[config.mk]
export PLATFORM = asap7
export DESIGN_NAME = ksa_swap_fsm_flat
export DESIGN_NICKNAME = d
export VERILOG_FILES = /design/src/rtl/ksa_pkg.sv /design/src/rtl/ksa_swap_fsm_if.sv /design/src/rtl/ksa_key_sel.sv /design/src/rtl/ksa_swap_fsm.sv /design/src/flat_wrapper.sv
export SDC_FILE = /design/constraint.sdc
export NUM_CORES = 1
export LEC_CHECK = 0
export BUFFER_PORTS_ARGS = -buffer_cell BUFx2_ASAP7_75t_R
export CORE_ASPECT_RATIO = 0.5
export CORE_MARGIN = 2.5
export CORE_UTILIZATION = 40
export CORNER = TC
export DETAILED_ROUTE_END_ITERATION = 10
export PLACE_DENSITY_LB_ADDON = 0.08
export SYNTH_ARGS = -nofsm -noshare
export SYNTH_HDL_FRONTEND = slang
export SYNTH_HIERARCHICAL = 1
export SYNTH_MINIMUM_KEEP_SIZE = 0
export SYNTH_SLANG_ARGS = --single-unit
[constraint.sdc]
# times in ps, capacitances in fF
create_clock -name clk -period 730 [get_ports clk]
set_input_delay 146 -clock clk [delete_from_list [all_inputs] [get_ports clk]]
set_output_delay 146 -clock clk [all_outputs]
set_load 2 [all_outputs]
[src/rtl/ksa_pkg.sv]
// Shared types and constants for the RC4 key-scheduling and downstream stages.
package ksa_pkg;

    localparam int KEY_BYTES_DEF = 3;
    localparam int S_DEPTH       = 256;

    typedef enum logic [2:0] {
        IDLE,
        RD_I,
        CAP_I,
        RD_J,
        CAP_J,
        WR_I,
        WR_J,
        DONE
    } ksa_state_t;

    // Width of a key-byte index; never zero, even for a one-byte key.
    function automatic int kidx_width(input int key_bytes);
        return (key_bytes > 1) ? $clog2(key_bytes) : 1;
    endfunction

endpackage

[src/rtl/ksa_swap_fsm_if.sv]
// Single-port S memory bus: the controller drives a registered address and
// write strobe, and the memory returns read data for the current address.
interface ksa_swap_fsm_if #(
    parameter int ADDR_W = 8,
    parameter int DATA_W = 8
);
    logic [ADDR_W-1:0] mem_addr;
    logic [DATA_W-1:0] wr_data;
    logic              wr_en;
    logic [DATA_W-1:0] rd_data;

    modport master (
        output mem_addr,
        output wr_data,
        output wr_en,
        input  rd_data
    );

    modport slave (
        input  mem_addr,
        input  wr_data,
        input  wr_en,
        output rd_data
    );
endinterface

[src/rtl/ksa_key_sel.sv]
// Combinational key byte select; byte 0 is the most significant byte of key.
module ksa_key_sel
    import ksa_pkg::*;
#(
    parameter  int KEY_BYTES = KEY_BYTES_DEF,
    localparam int KIDX_W    = kidx_width(KEY_BYTES)
) (
    input  logic [8*KEY_BYTES-1:0] key,
    input  logic [KIDX_W-1:0]      kidx,
    output logic [7:0]             key_byte
);

    always_comb begin
        key_byte = '0;
        for (int k = 0; k < KEY_BYTES; k++) begin
            if (kidx == KIDX_W'(k)) key_byte = key[8*(KEY_BYTES-1-k) +: 8];
        end
    end

endmodule

[src/rtl/ksa_swap_fsm.sv]
// RC4 key schedule: for i = 0..255, j += s[i] + key[i mod KEY_BYTES], swap s[i]/s[j].
// Six cycles per i over a single-port S memory, then finish is held for the PRGA.
module ksa_swap_fsm
    import ksa_pkg::*;
#(
    parameter int KEY_BYTES = KEY_BYTES_DEF,
    parameter int ADDR_W    = 8,
    parameter int DATA_W    = 8
) (
    input  logic                   clk,
    input  logic                   rst,
    input  logic                   start,
    input  logic [8*KEY_BYTES-1:0] secret_key,
    ksa_swap_fsm_if.master         mem,
    output logic                   finish
);

    localparam int KIDX_W = kidx_width(KEY_BYTES);

    ksa_state_t             state, state_d;
    logic [8*KEY_BYTES-1:0] key_q, key_d;
    logic [ADDR_W-1:0]      i, i_d, j, j_d;
    logic [KIDX_W-1:0]      kidx, kidx_d;
    logic [DATA_W-1:0]      si, si_d, sj, sj_d;
    logic [ADDR_W-1:0]      addr_q, addr_d;
    logic [DATA_W-1:0]      wdata_q, wdata_d;
    logic                   wen_q, wen_d;
    logic                   finish_d;
    logic [7:0]             key_byte;

    ksa_key_sel #(.KEY_BYTES(KEY_BYTES)) u_key_sel (
        .key      (key_q),
        .kidx     (kidx),
        .key_byte (key_byte)
    );

    assign mem.mem_addr = addr_q;
    assign mem.wr_data  = wdata_q;
    assign mem.wr_en    = wen_q;

    // NOTE: every always_comb target gets a default first so no path can infer a latch.
    always_comb begin
        state_d  = state;
        key_d    = key_q;
        i_d      = i;
        j_d      = j;
        kidx_d   = kidx;
        si_d     = si;
        sj_d     = sj;
        addr_d   = '0;
        wdata_d  = '0;
        wen_d    = 1'b0;
        finish_d = 1'b0;

        unique case (state)
            IDLE: begin
                if (start) begin
                    key_d   = secret_key;
                    i_d     = '0;
                    j_d     = '0;
                    kidx_d  = '0;
                    state_d = RD_I;
                end
            end
            RD_I: begin
                addr_d  = i;
                state_d = CAP_I;
            end
            CAP_I: begin
                si_d    = mem.rd_data;
                j_d     = j + ADDR_W'(mem.rd_data) + ADDR_W'(key_byte);
                state_d = RD_J;
            end
            RD_J: begin
                addr_d  = j;
                state_d = CAP_J;
            end
            CAP_J: begin
                sj_d    = mem.rd_data;
                state_d = WR_I;
            end
            WR_I: begin
                addr_d  = i;
                wdata_d = sj;
                wen_d   = 1'b1;
                state_d = WR_J;
            end
            WR_J: begin
                addr_d  = j;
                wdata_d = si;
                wen_d   = 1'b1;
                if (&i) begin
                    state_d = DONE;
                end else begin
                    i_d     = i + ADDR_W'(1);
                    kidx_d  = (kidx == KIDX_W'(KEY_BYTES-1)) ? '0 : kidx + KIDX_W'(1);
                    state_d = RD_I;
                end
            end
            DONE: begin
                // Guarantee at least one cycle of finish even if start already dropped.
                finish_d = start || !finish;
                if (!start) state_d = IDLE;
            end
            default: state_d = IDLE;
        endcase
    end

    // NOTE: sequential state uses non-blocking assignments so every register samples pre-edge values.
    always_ff @(posedge clk or negedge rst) begin
        if (!rst) begin
            state   <= IDLE;
            key_q   <= '0;
            i       <= '0;
            j       <= '0;
            kidx    <= '0;
            si      <= '0;
            sj      <= '0;
            addr_q  <= '0;
            wdata_q <= '0;
            wen_q   <= 1'b0;
            finish  <= 1'b0;
        end else begin
            state   <= state_d;
            key_q   <= key_d;
            i       <= i_d;
            j       <= j_d;
            kidx    <= kidx_d;
            si      <= si_d;
            sj      <= sj_d;
            addr_q  <= addr_d;
            wdata_q <= wdata_d;
            wen_q   <= wen_d;
            finish  <= finish_d;
        end
    end

endmodule
[src/flat_wrapper.sv]
// flat-port wrapper written by rule: the top's interface ports become plain ports
module ksa_swap_fsm_flat import ksa_pkg::*;
#(
    parameter int KEY_BYTES = KEY_BYTES_DEF,
    parameter int ADDR_W    = 8,
    parameter int DATA_W    = 8
)
  (clk, rst, start, secret_key, finish, mem_mem_addr, mem_wr_data, mem_wr_en, mem_rd_data);
  ksa_swap_fsm_if #(.ADDR_W(ADDR_W), .DATA_W(DATA_W)) mem_i ();
  input  logic clk;
  input  logic rst;
  input  logic start;
  input  logic [8*KEY_BYTES-1:0] secret_key;
  output logic finish;
  output wire logic [$bits(mem_i.mem_addr)-1:0] mem_mem_addr;
  output wire logic [$bits(mem_i.wr_data)-1:0] mem_wr_data;
  output wire logic [$bits(mem_i.wr_en)-1:0] mem_wr_en;
  input wire logic [$bits(mem_i.rd_data)-1:0] mem_rd_data;
  assign mem_mem_addr = mem_i.mem_addr;
  assign mem_wr_data = mem_i.wr_data;
  assign mem_wr_en = mem_i.wr_en;
  assign mem_i.rd_data = mem_rd_data;
  ksa_swap_fsm #(.KEY_BYTES(KEY_BYTES), .ADDR_W(ADDR_W), .DATA_W(DATA_W)) u_core (.clk(clk), .rst(rst), .start(start), .secret_key(secret_key), .mem(mem_i), .finish(finish));
endmodule
[asap7_excerpts/config.mk]
# Excerpt of asap7/config.mk
# A value set with ?= is a default, which the design's own settings replace.
export DONT_USE_CELLS          = *x1p*_ASAP7* *xp*_ASAP7*
export DONT_USE_CELLS          += SDF* ICG*
export PLACE_DENSITY ?= 0.60
export MIN_ROUTING_LAYER       ?= M2
export MIN_CLK_ROUTING_LAYER   ?= M4
export MAX_ROUTING_LAYER       ?= M7
[asap7_excerpts/tech.lef]
# Excerpt of asap7/lef/asap7_tech_1x_201209.lef
LAYER M1
  TYPE ROUTING ;
  DIRECTION VERTICAL ;
  PITCH 0.036 ;
  WIDTH 0.018 ;
END M1
LAYER M2
  TYPE ROUTING ;
  DIRECTION HORIZONTAL ;
  WIDTH 0.018 ;
  PITCH 0.045 0.036 ;
END M2
LAYER M3
  TYPE ROUTING ;
  DIRECTION VERTICAL ;
  PITCH 0.036 ;
  WIDTH 0.018 ;
END M3
LAYER M4
  TYPE ROUTING ;
  DIRECTION HORIZONTAL ;
  PITCH 0.048 ;
  WIDTH 0.024 ;
END M4
LAYER M5
  TYPE ROUTING ;
  DIRECTION VERTICAL ;
  PITCH 0.048 ;
  WIDTH 0.024 ;
END M5
LAYER M6
  TYPE ROUTING ;
  DIRECTION HORIZONTAL ;
  PITCH 0.064 ;
  WIDTH 0.032 ;
END M6
LAYER M7
  TYPE ROUTING ;
  DIRECTION VERTICAL ;
  PITCH 0.064 ;
  WIDTH 0.032 ;
  TYPE ROUTING ;
  DIRECTION VERTICAL ;
END M7
# Excerpt of asap7/lef/asap7sc7p5t_28_R_1x_220121a.lef
SITE asap7sc7p5t
  CLASS CORE ;
  SIZE 0.054 BY 0.270 ;
END asap7sc7p5t
[asap7_excerpts/setRC.tcl]
# Excerpt of asap7/setRC.tcl
# Resistance in kohm and capacitance in fF, per um of wire. Final timing uses extracted values instead.
set_layer_rc -layer M2 -resistance 4.62311E-02 -capacitance 1.84542E-01
set_layer_rc -layer M3 -resistance 3.63251E-02 -capacitance 1.53955E-01
set_layer_rc -layer M4 -resistance 2.03083E-02 -capacitance 1.89434E-01
set_layer_rc -layer M5 -resistance 1.93005E-02 -capacitance 1.71593E-01
set_layer_rc -layer M6 -resistance 1.18619E-02 -capacitance 1.76146E-01
set_layer_rc -layer M7 -resistance 1.25311E-02 -capacitance 1.47030E-01
set_wire_rc -signal -resistance 3.23151E-02 -capacitance 1.73323E-01
set_wire_rc -clock -resistance 5.13971E-02 -capacitance 1.44549E-01
[asap7_excerpts/cells.lib]
/* An excerpt, not the whole library; the values are those that the flow read. Cells: for some kinds
   of gate, the type with the most instances after synthesis. Some cells of the worst setup path
   after synthesis are included. Delay tables are given for some arcs of that path. Of an arc's
   conditions, only those that set its delay on the path are kept. Units and nominal conditions, the
   same in each file, are given once. Other cells, attributes and tables are omitted. */
/* asap7/lib/NLDM/asap7sc7p5t_AO_RVT_TT_nldm_211120.lib.gz */
library (asap7sc7p5t_AO_RVT_TT_nldm_211120) {
  delay_model : table_lookup;
  capacitive_load_unit (1,ff);
  leakage_power_unit : "1pW";
  time_unit : "1ps";
  voltage_unit : "1V";
  nom_temperature : 25;
  nom_voltage : 0.7;
  operating_conditions (PVT_0P7V_25C) {
    process : 1;
    temperature : 25;
    voltage : 0.7;
  }
  lu_table_template (delay_template_7x7_x1) {
    variable_1 : input_net_transition;
    variable_2 : total_output_net_capacitance;
  }
  cell (AO21x1_ASAP7_75t_R) {
    area : 0.08748;
    leakage_power () {
      value : 121.333;
    }
    pin (Y) {
      direction : output;
      function : "(A1 * A2) + (B)";
      timing () {
        related_pin : "B";
        timing_sense : positive_unate;
        timing_type : combinational;
        when : "(!A1 * A2)";
        cell_fall (delay_template_7x7_x1) {
          index_1 ("5, 10, 20, 40, 80, 160, 320");
          index_2 ("0.72, 1.44, 2.88, 5.76, 11.52, 23.04, 46.08");
          values ( \
            "20.81, 23.8612, 29.1279, 38.7999, 57.5879, 94.9455, 169.559", \
            "22.0584, 25.1099, 30.3734, 40.0511, 58.8442, 96.2096, 170.819", \
            "24.6174, 27.6486, 32.9208, 42.6057, 61.4042, 98.7667, 173.379", \
            "28.9417, 32.0751, 37.433, 47.1668, 65.987, 103.329, 177.942", \
            "35.149, 38.4277, 43.9538, 53.8348, 72.8262, 110.203, 184.794", \
            "44.1108, 47.6239, 53.3742, 63.4855, 82.4563, 120.003, 194.66", \
            "57.3373, 61.3034, 67.5283, 77.9373, 96.9572, 134.506, 209.271" \
          );
        }
      }
    }
    pin (A1) {
      direction : input;
      capacitance : 0.556025;
    }
    pin (A2) {
      direction : input;
      capacitance : 0.57002;
    }
    pin (B) {
      direction : input;
      capacitance : 0.570737;
    }
  }
}
/* asap7/lib/NLDM/asap7sc7p5t_INVBUF_RVT_TT_nldm_220122.lib.gz */
library (asap7sc7p5t_INVBUF_RVT_TT_nldm_211120) {
  cell (INVx1_ASAP7_75t_R) {
    area : 0.04374;
    leakage_power () {
      value : 51.1588;
    }
    pin (Y) {
      direction : output;
      function : "!A";
    }
    pin (A) {
      direction : input;
      capacitance : 0.619928;
    }
  }
}
/* asap7/lib/NLDM/asap7sc7p5t_SEQ_RVT_TT_nldm_220123.lib */
library (asap7sc7p5t_SEQ_RVT_TT_nldm_220123) {
  cell (DFFASRHQNx1_ASAP7_75t_R) {
    area : 0.37908;
    leakage_power () {
      value : 288.555;
    }
    pin (QN) {
      direction : output;
      function : "IQN";
    }
    pin (CLK) {
      direction : input;
      capacitance : 0.462899;
    }
    pin (D) {
      direction : input;
      capacitance : 0.561679;
    }
    pin (RESETN) {
      direction : input;
      capacitance : 0.73979;
    }
    pin (SETN) {
      direction : input;
      capacitance : 1.07945;
    }
    ff (IQN,IQNN) {
      clear : "!SETN";
      clocked_on : "CLK";
      next_state : "!D";
      preset : "!RESETN";
    }
  }
}
/* asap7/lib/NLDM/asap7sc7p5t_SIMPLE_RVT_TT_nldm_211120.lib.gz */
library (asap7sc7p5t_SIMPLE_RVT_TT_nldm_211120) {
  lu_table_template (delay_template_7x7_x1) {
    variable_1 : input_net_transition;
    variable_2 : total_output_net_capacitance;
  }
  cell (AND2x2_ASAP7_75t_R) {
    area : 0.08748;
    leakage_power () {
      value : 149.786;
    }
    pin (Y) {
      direction : output;
      function : "(A * B)";
      timing () {
        related_pin : "A";
        timing_sense : positive_unate;
        timing_type : combinational;
        cell_fall (delay_template_7x7_x1) {
          index_1 ("5, 10, 20, 40, 80, 160, 320");
          index_2 ("1.44, 2.88, 5.76, 11.52, 23.04, 46.08, 92.16");
          values ( \
            "19.9919, 23.1239, 28.4419, 38.1415, 57.0317, 94.551, 169.473", \
            "21.725, 24.9537, 30.1952, 40.002, 58.8645, 96.4032, 171.287", \
            "25.4196, 28.5315, 33.8085, 43.554, 62.4467, 99.9708, 174.893", \
            "32.0602, 35.2617, 40.5906, 50.3558, 69.2527, 106.786, 181.715", \
            "42.0096, 45.4473, 51.0381, 60.9304, 79.8153, 117.313, 192.227", \
            "56.0245, 59.8294, 65.762, 75.786, 94.7709, 132.358, 207.182", \
            "75.3548, 79.7091, 86.2756, 96.7841, 115.751, 153.2, 228.1" \
          );
        }
      }
    }
    pin (A) {
      direction : input;
      capacitance : 0.483326;
    }
    pin (B) {
      direction : input;
      capacitance : 0.526322;
    }
  }
  cell (FAx1_ASAP7_75t_R) {
    area : 0.20412;
    pin (CON) {
      direction : output;
      function : "(!A * !B) + (!A * !CI) + (!B * !CI)";
      timing () {
        related_pin : "B";
        timing_sense : negative_unate;
        timing_type : combinational;
        when : "(!A * CI)";
        cell_rise (delay_template_7x7_x1) {
          index_1 ("5, 10, 20, 40, 80, 160, 320");
          index_2 ("0.72, 1.44, 2.88, 5.76, 11.52, 23.04, 46.08");
          values ( \
            "20.7294, 26.5292, 37.8687, 60.2859, 104.902, 193.974, 371.953", \
            "22.0323, 27.8644, 39.2851, 61.7625, 106.419, 195.523, 373.518", \
            "25.1712, 31.0582, 42.4856, 65.0766, 109.92, 198.8, 376.758", \
            "31.3969, 37.3889, 48.8179, 71.462, 115.987, 204.983, 383.017", \
            "40.8673, 48.7859, 62.1696, 84.9943, 129.449, 218.753, 396.811", \
            "53.9354, 64.2032, 82.0379, 110.416, 156.685, 245.6, 424.186", \
            "71.8345, 85.1595, 108.977, 146.849, 206.758, 299.772, 477.498" \
          );
        }
      }
    }
    pin (SN) {
      direction : output;
      function : "(A * B * !CI) + (A * !B * CI) + (!A * B * CI) + (!A * !B * !CI)";
    }
    pin (A) {
      direction : input;
      capacitance : 1.82696;
    }
    pin (B) {
      direction : input;
      capacitance : 1.99671;
    }
    pin (CI) {
      direction : input;
      capacitance : 1.49446;
    }
  }
}
Use of the excerpt's cells after synthesis
{"cell": "DFFASRHQNx1", "count": 79, "total_area_um2": 29.947}
{"cell": "INVx1", "count": 73, "total_area_um2": 3.193}
{"cell": "AO21x1", "count": 55, "total_area_um2": 4.811}
{"cell": "AND2x2", "count": 37, "total_area_um2": 3.237}
{"cell": "FAx1", "count": 8, "total_area_um2": 1.633}
{"cell": "other types (31)", "count": 152, "total_area_um2": 17.132}
{"cell": "total", "count": 404, "total_area_um2": 59.953}

Slew, load and delay along the worst setup path after synthesis
Ideal clock, no wire load.
{"block": "synth_launch", "kind": "reg2reg", "launch_clock_arrival_ps": 0.0}
{"cell": "DFFASRHQNx1", "pins": "CLK -> QN", "edges": "rise -> rise", "in_slew_ps": 0.0, "fanout": 2, "load_cap_fF": 1.21, "arc_delay_ps": 53.1}
{"cell": "INVx1", "pins": "A -> Y", "edges": "rise -> fall", "in_slew_ps": 24.0, "fanout": 11, "load_cap_fF": 8.21, "arc_delay_ps": 37.1}
{"cell": "AND2x2", "pins": "A -> Y", "edges": "fall -> fall", "in_slew_ps": 57.5, "fanout": 1, "load_cap_fF": 0.57, "arc_delay_ps": 34.4}
{"cell": "AO21x1", "pins": "B -> Y", "edges": "fall -> fall", "in_slew_ps": 9.0, "fanout": 1, "load_cap_fF": 0.54, "arc_delay_ps": 21.0}
{"cell": "AO22x2", "pins": "B1 -> Y", "edges": "fall -> fall", "in_slew_ps": 8.9, "fanout": 1, "load_cap_fF": 1.49, "arc_delay_ps": 27.4}
{"cell": "FAx1", "pins": "CI -> SN", "edges": "fall -> fall", "in_slew_ps": 12.0, "fanout": 5, "load_cap_fF": 3.99, "arc_delay_ps": 100.4}
{"cell": "FAx1", "pins": "B -> CON", "edges": "fall -> rise", "in_slew_ps": 82.2, "fanout": 2, "load_cap_fF": 1.90, "arc_delay_ps": 53.5}
{"cell": "MAJx2", "pins": "C -> Y", "edges": "rise -> rise", "in_slew_ps": 65.8, "fanout": 2, "load_cap_fF": 1.40, "arc_delay_ps": 35.1}
{"cell": "AO21x1", "pins": "A2 -> Y", "edges": "rise -> rise", "in_slew_ps": 13.3, "fanout": 1, "load_cap_fF": 0.97, "arc_delay_ps": 20.4}
{"cell": "XNOR2x2", "pins": "A -> Y", "edges": "rise -> fall", "in_slew_ps": 13.6, "fanout": 1, "load_cap_fF": 0.98, "arc_delay_ps": 35.4}
{"cell": "OAI22x1", "pins": "B1 -> Y", "edges": "fall -> rise", "in_slew_ps": 10.4, "fanout": 1, "load_cap_fF": 0.56, "arc_delay_ps": 13.0}
{"block": "synth_path_end", "arrival_ps": 431.0, "required_ps": 703.0, "setup_slack_ps": 271.9}

==> metrics <==
post-synthesis register bit count=a little under 80; DRC viols=0; Num CTS Buffers=9; Critical Path Sink Type=flip-flop; crit path time final=roughly 500 ps; post-synth cell types=36; Clock Tree Buf Depth=2; unrepaired setup endpoints after global routing=no; CP max-delay cell=FAx1; Root Driver=BUFx4; worst reg2reg path startpoint=u_core/kidx[1]; row cnt=31; R2R cell count=10; vias per inst=between 6 and 7; Peak supply drop=1.22 mV; post-CTS setup buffers=0; synthesized area=roughly 60 um2; Die ar.=between 300 and 400 um2; M3 wire len=between 400 and 500 um; DRT Pass-1 Iters=4; Syn. warnings=34; post-DP HPWL=roughly 900 um; port bufs=52; first-pass GRT wire length=about 1.9 mm; DRT antenna net count=0; Layout area overhead=15.8%; cells after synthesis=approximately 400; gpl congestion=roughly 0.54; Hold Crit Class=flip-flop to flip-flop; FF-to-FF setup slack=between 200 and 250 ps; fillcell total=slightly above 800; worst hold stages=1; CP startpoint kind=flip-flop; max_cap viols=0; DR iter-0 viols=96; DR WL M4=122 um; max_slew headroom=0.313; diode count=0; clk sinks=79; CP Data Required Time=between 700 and 800 ps; WL/cell=roughly 2.0 um; crit-path max FO=11; most frequent cells in the layout=DFFASRHQNx1 (79), TIEHIx1 (79), INVx1 (73), BUFx2 (55), AO21x1 (55); Pleak=49.5 nW; Hold Fails Final Rpt=0; fin nets=574; reg2reg end=u_core/j[7]; GR Overflow Total=0; Hold Slack=53.8 ps; Die X=around 22 um; largest net degree at the start of global routing=48; CP Cell Sequence=INVx1 -> INVx5 -> AND2x4 -> AO22x2 -> FAx1 -> FAx1 -> MAJx2 -> AOI221x1 -> OA211x2 -> OR3x1; Detailed Route WL=1.20 mm; clock tree from TritonCTS=built; GRT Util Overall=0.0488; final worst-path cycle share=0.684; die height=~14 um; status=completed; # IOs=between 50 and 60; critical path class=flip-flop to flip-flop; min-delay src=u_core/sj[0]; # hold bufs at CTS=0; Worst-Margin Slew=about 220 ps; Clock Pin Slew Worst Setup and Hold Paths=25 ps; Clock Skew=slightly above 4 ps; Final Max Tran Viols=0; crit-path max cell delay=approximately 110 ps; Core Area=144 um2; syn avg cell area=about 0.15 um2; max frequency=approximately 2000 MHz; Initial Utilization=0.416; Post-CTS Resized=0; setup tns final=0 ps; clock latency on the worst-skew pair=64 ps; vias in the first global route=between 3k and 4k; H-Tree Depth=3; DR vias=3852; Setup Viol. Count Final=0; share of cells above drive strength 1=0.287; Seq/Total Area, Yosys=0.500; pwr dens=roughly 4500 mW/mm2; cell mode on critical path=FAx1; WL M2=531 um; Hold Crit Endpoint=u_core/mem.wr_data[0]; Arrival @ worst endpoint=between 500 and 600 ps
synth_stat cells:
library cell	number	share of area
AO22x2	8	0.019
BUFx2	13	0.016
AND2x4	1	0.0024
NAND2x1	12	0.018
OR3x1	10	0.015
NOR3x1	2	0.0054
AND4x2	2	0.0039
AND2x2	37	0.054
AO32x1	1	0.0019
INVx1	73	0.053
OAI21x1	1	0.0019
OA21x2	7	0.012
TIEHIx1	1	0.00073
OR5x1	2	0.0039
AOI21x1	4	0.0078
AND4x1	1	0.0017
AOI221x1	1	0.0034
OAI22x1	21	0.051
FAx1	8	0.027
INVx5	1	0.0017
AND3x1	7	0.010
MAJx2	2	0.0044
DFFASRHQNx1	79	0.50
NOR2x1	19	0.028
XNOR2x1	1	0.0029
OA211x2	7	0.014
NAND3x1	2	0.0054
XOR2x2	4	0.011
AND3x2	1	0.0017
BUFx6f	1	0.0024
BUFx3	3	0.0044
XNOR2x2	9	0.024
OR2x2	3	0.0044
AO21x1	55	0.080
OR4x2	1	0.0019
OR4x1	4	0.0068
worst max-delay path by stage:
stage               slack [ps]            from           to
finish                     231  u_core/kidx[1]  u_core/j[7]
global route               202  u_core/kidx[1]  u_core/j[7]
CTS                        231  u_core/kidx[1]  u_core/j[7]
detailed placement         237  u_core/kidx[1]  u_core/j[7]
global placement           246  u_core/kidx[1]  u_core/j[7]
floorplan                  272  u_core/kidx[1]  u_core/j[5]
layer usage:
metal | vias up | track usage | part of all wire
M1 | 1471 | - | -
M4 | 43 | 0.0256 | 0.10
M6 | 0 | 0 | 0
M5 | 0 | 0.0132 | 0.039
M7 | - | 0 | 0
M3 | 173 | 0.0825 | 0.41
M2 | 2165 | 0.118 | 0.44
registers in the layout, indices dropped and copies added, names as in the netlist:
signal and flops:
u_core/mem.wr_en 1, u_core/finish 1, u_core/si 8, u_core/kidx 2
u_core/key_q 24, u_core/sj 8, u_core/j 8, u_core/state 3
u_core/mem.mem_addr 8, u_core/mem.wr_data 8, u_core/i 8
cell type report:
| cell class | instances | area, um2 | area share |
|---|---|---|---|
| repair buffers | 55 | 4.05 | 0.0584 |
| flip-flops and latches | 79 | 29.9 | 0.432 |
| inverters | 74 | 3.30 | 0.0475 |
| clock inverters | 3 | 0.219 | 0.00315 |
| clock buffers | 13 | 1.31 | 0.0189 |
| tie cells | 79 | 3.46 | 0.0498 |
| multi-input cells | 233 | 25.3 | 0.365 |
| well taps | 62 | 1.81 | 0.0261 |
where the power goes:
| part | total (mW) | leakage, nW | internal [mW] | switching [mW] |
|---|---|---|---|---|
| clock network | 0.0763 | 1.75 | 0.0324 | 0.0439 |
| logic | 0.110 | 34.7 | 0.0539 | 0.0556 |
| registers | 0.126 | 13.0 | 0.113 | 0.0127 |
| total | 0.311 | 49.5 | 0.199 | 0.112 |
stage by stage:
step / area, um2 / std cells / power [mW] / util / setup slack [ps]
global route: 69.4 / 598 / 0.324 / 0.481 / 202
detailed placement: 67.9 / 582 / 0.239 / 0.471 / 237
floorplan: 63.4 / 482 / 0.216 / - / 272
CTS: 69.4 / 598 / 0.314 / 0.481 / 231
global placement: 67.9 / 582 / 0.239 / 0.471 / 246
finish: 69.4 / 598 / 0.311 / 0.481 / 231
kinds of logic after synthesis:
family / synth area share
compound gates: 0.191
simple gates: 0.161
buf+inv: 0.0776
flops: 0.500
xor+xnor: 0.0377
fa+ha+maj: 0.0316
other cells: 0.000730
worst max-delay path: cells and delay by family, from the launching register on:
| family | cells | cell delay, ps |
|---|---|---|
| fa+ha+maj | 3 | 210 |
| flops | 1 | 65 |
| compound gates | 3 | 90 |
| buf+inv | 2 | 71 |
| simple gates | 2 | 55 |
Power figures use the tool's default switching activity.
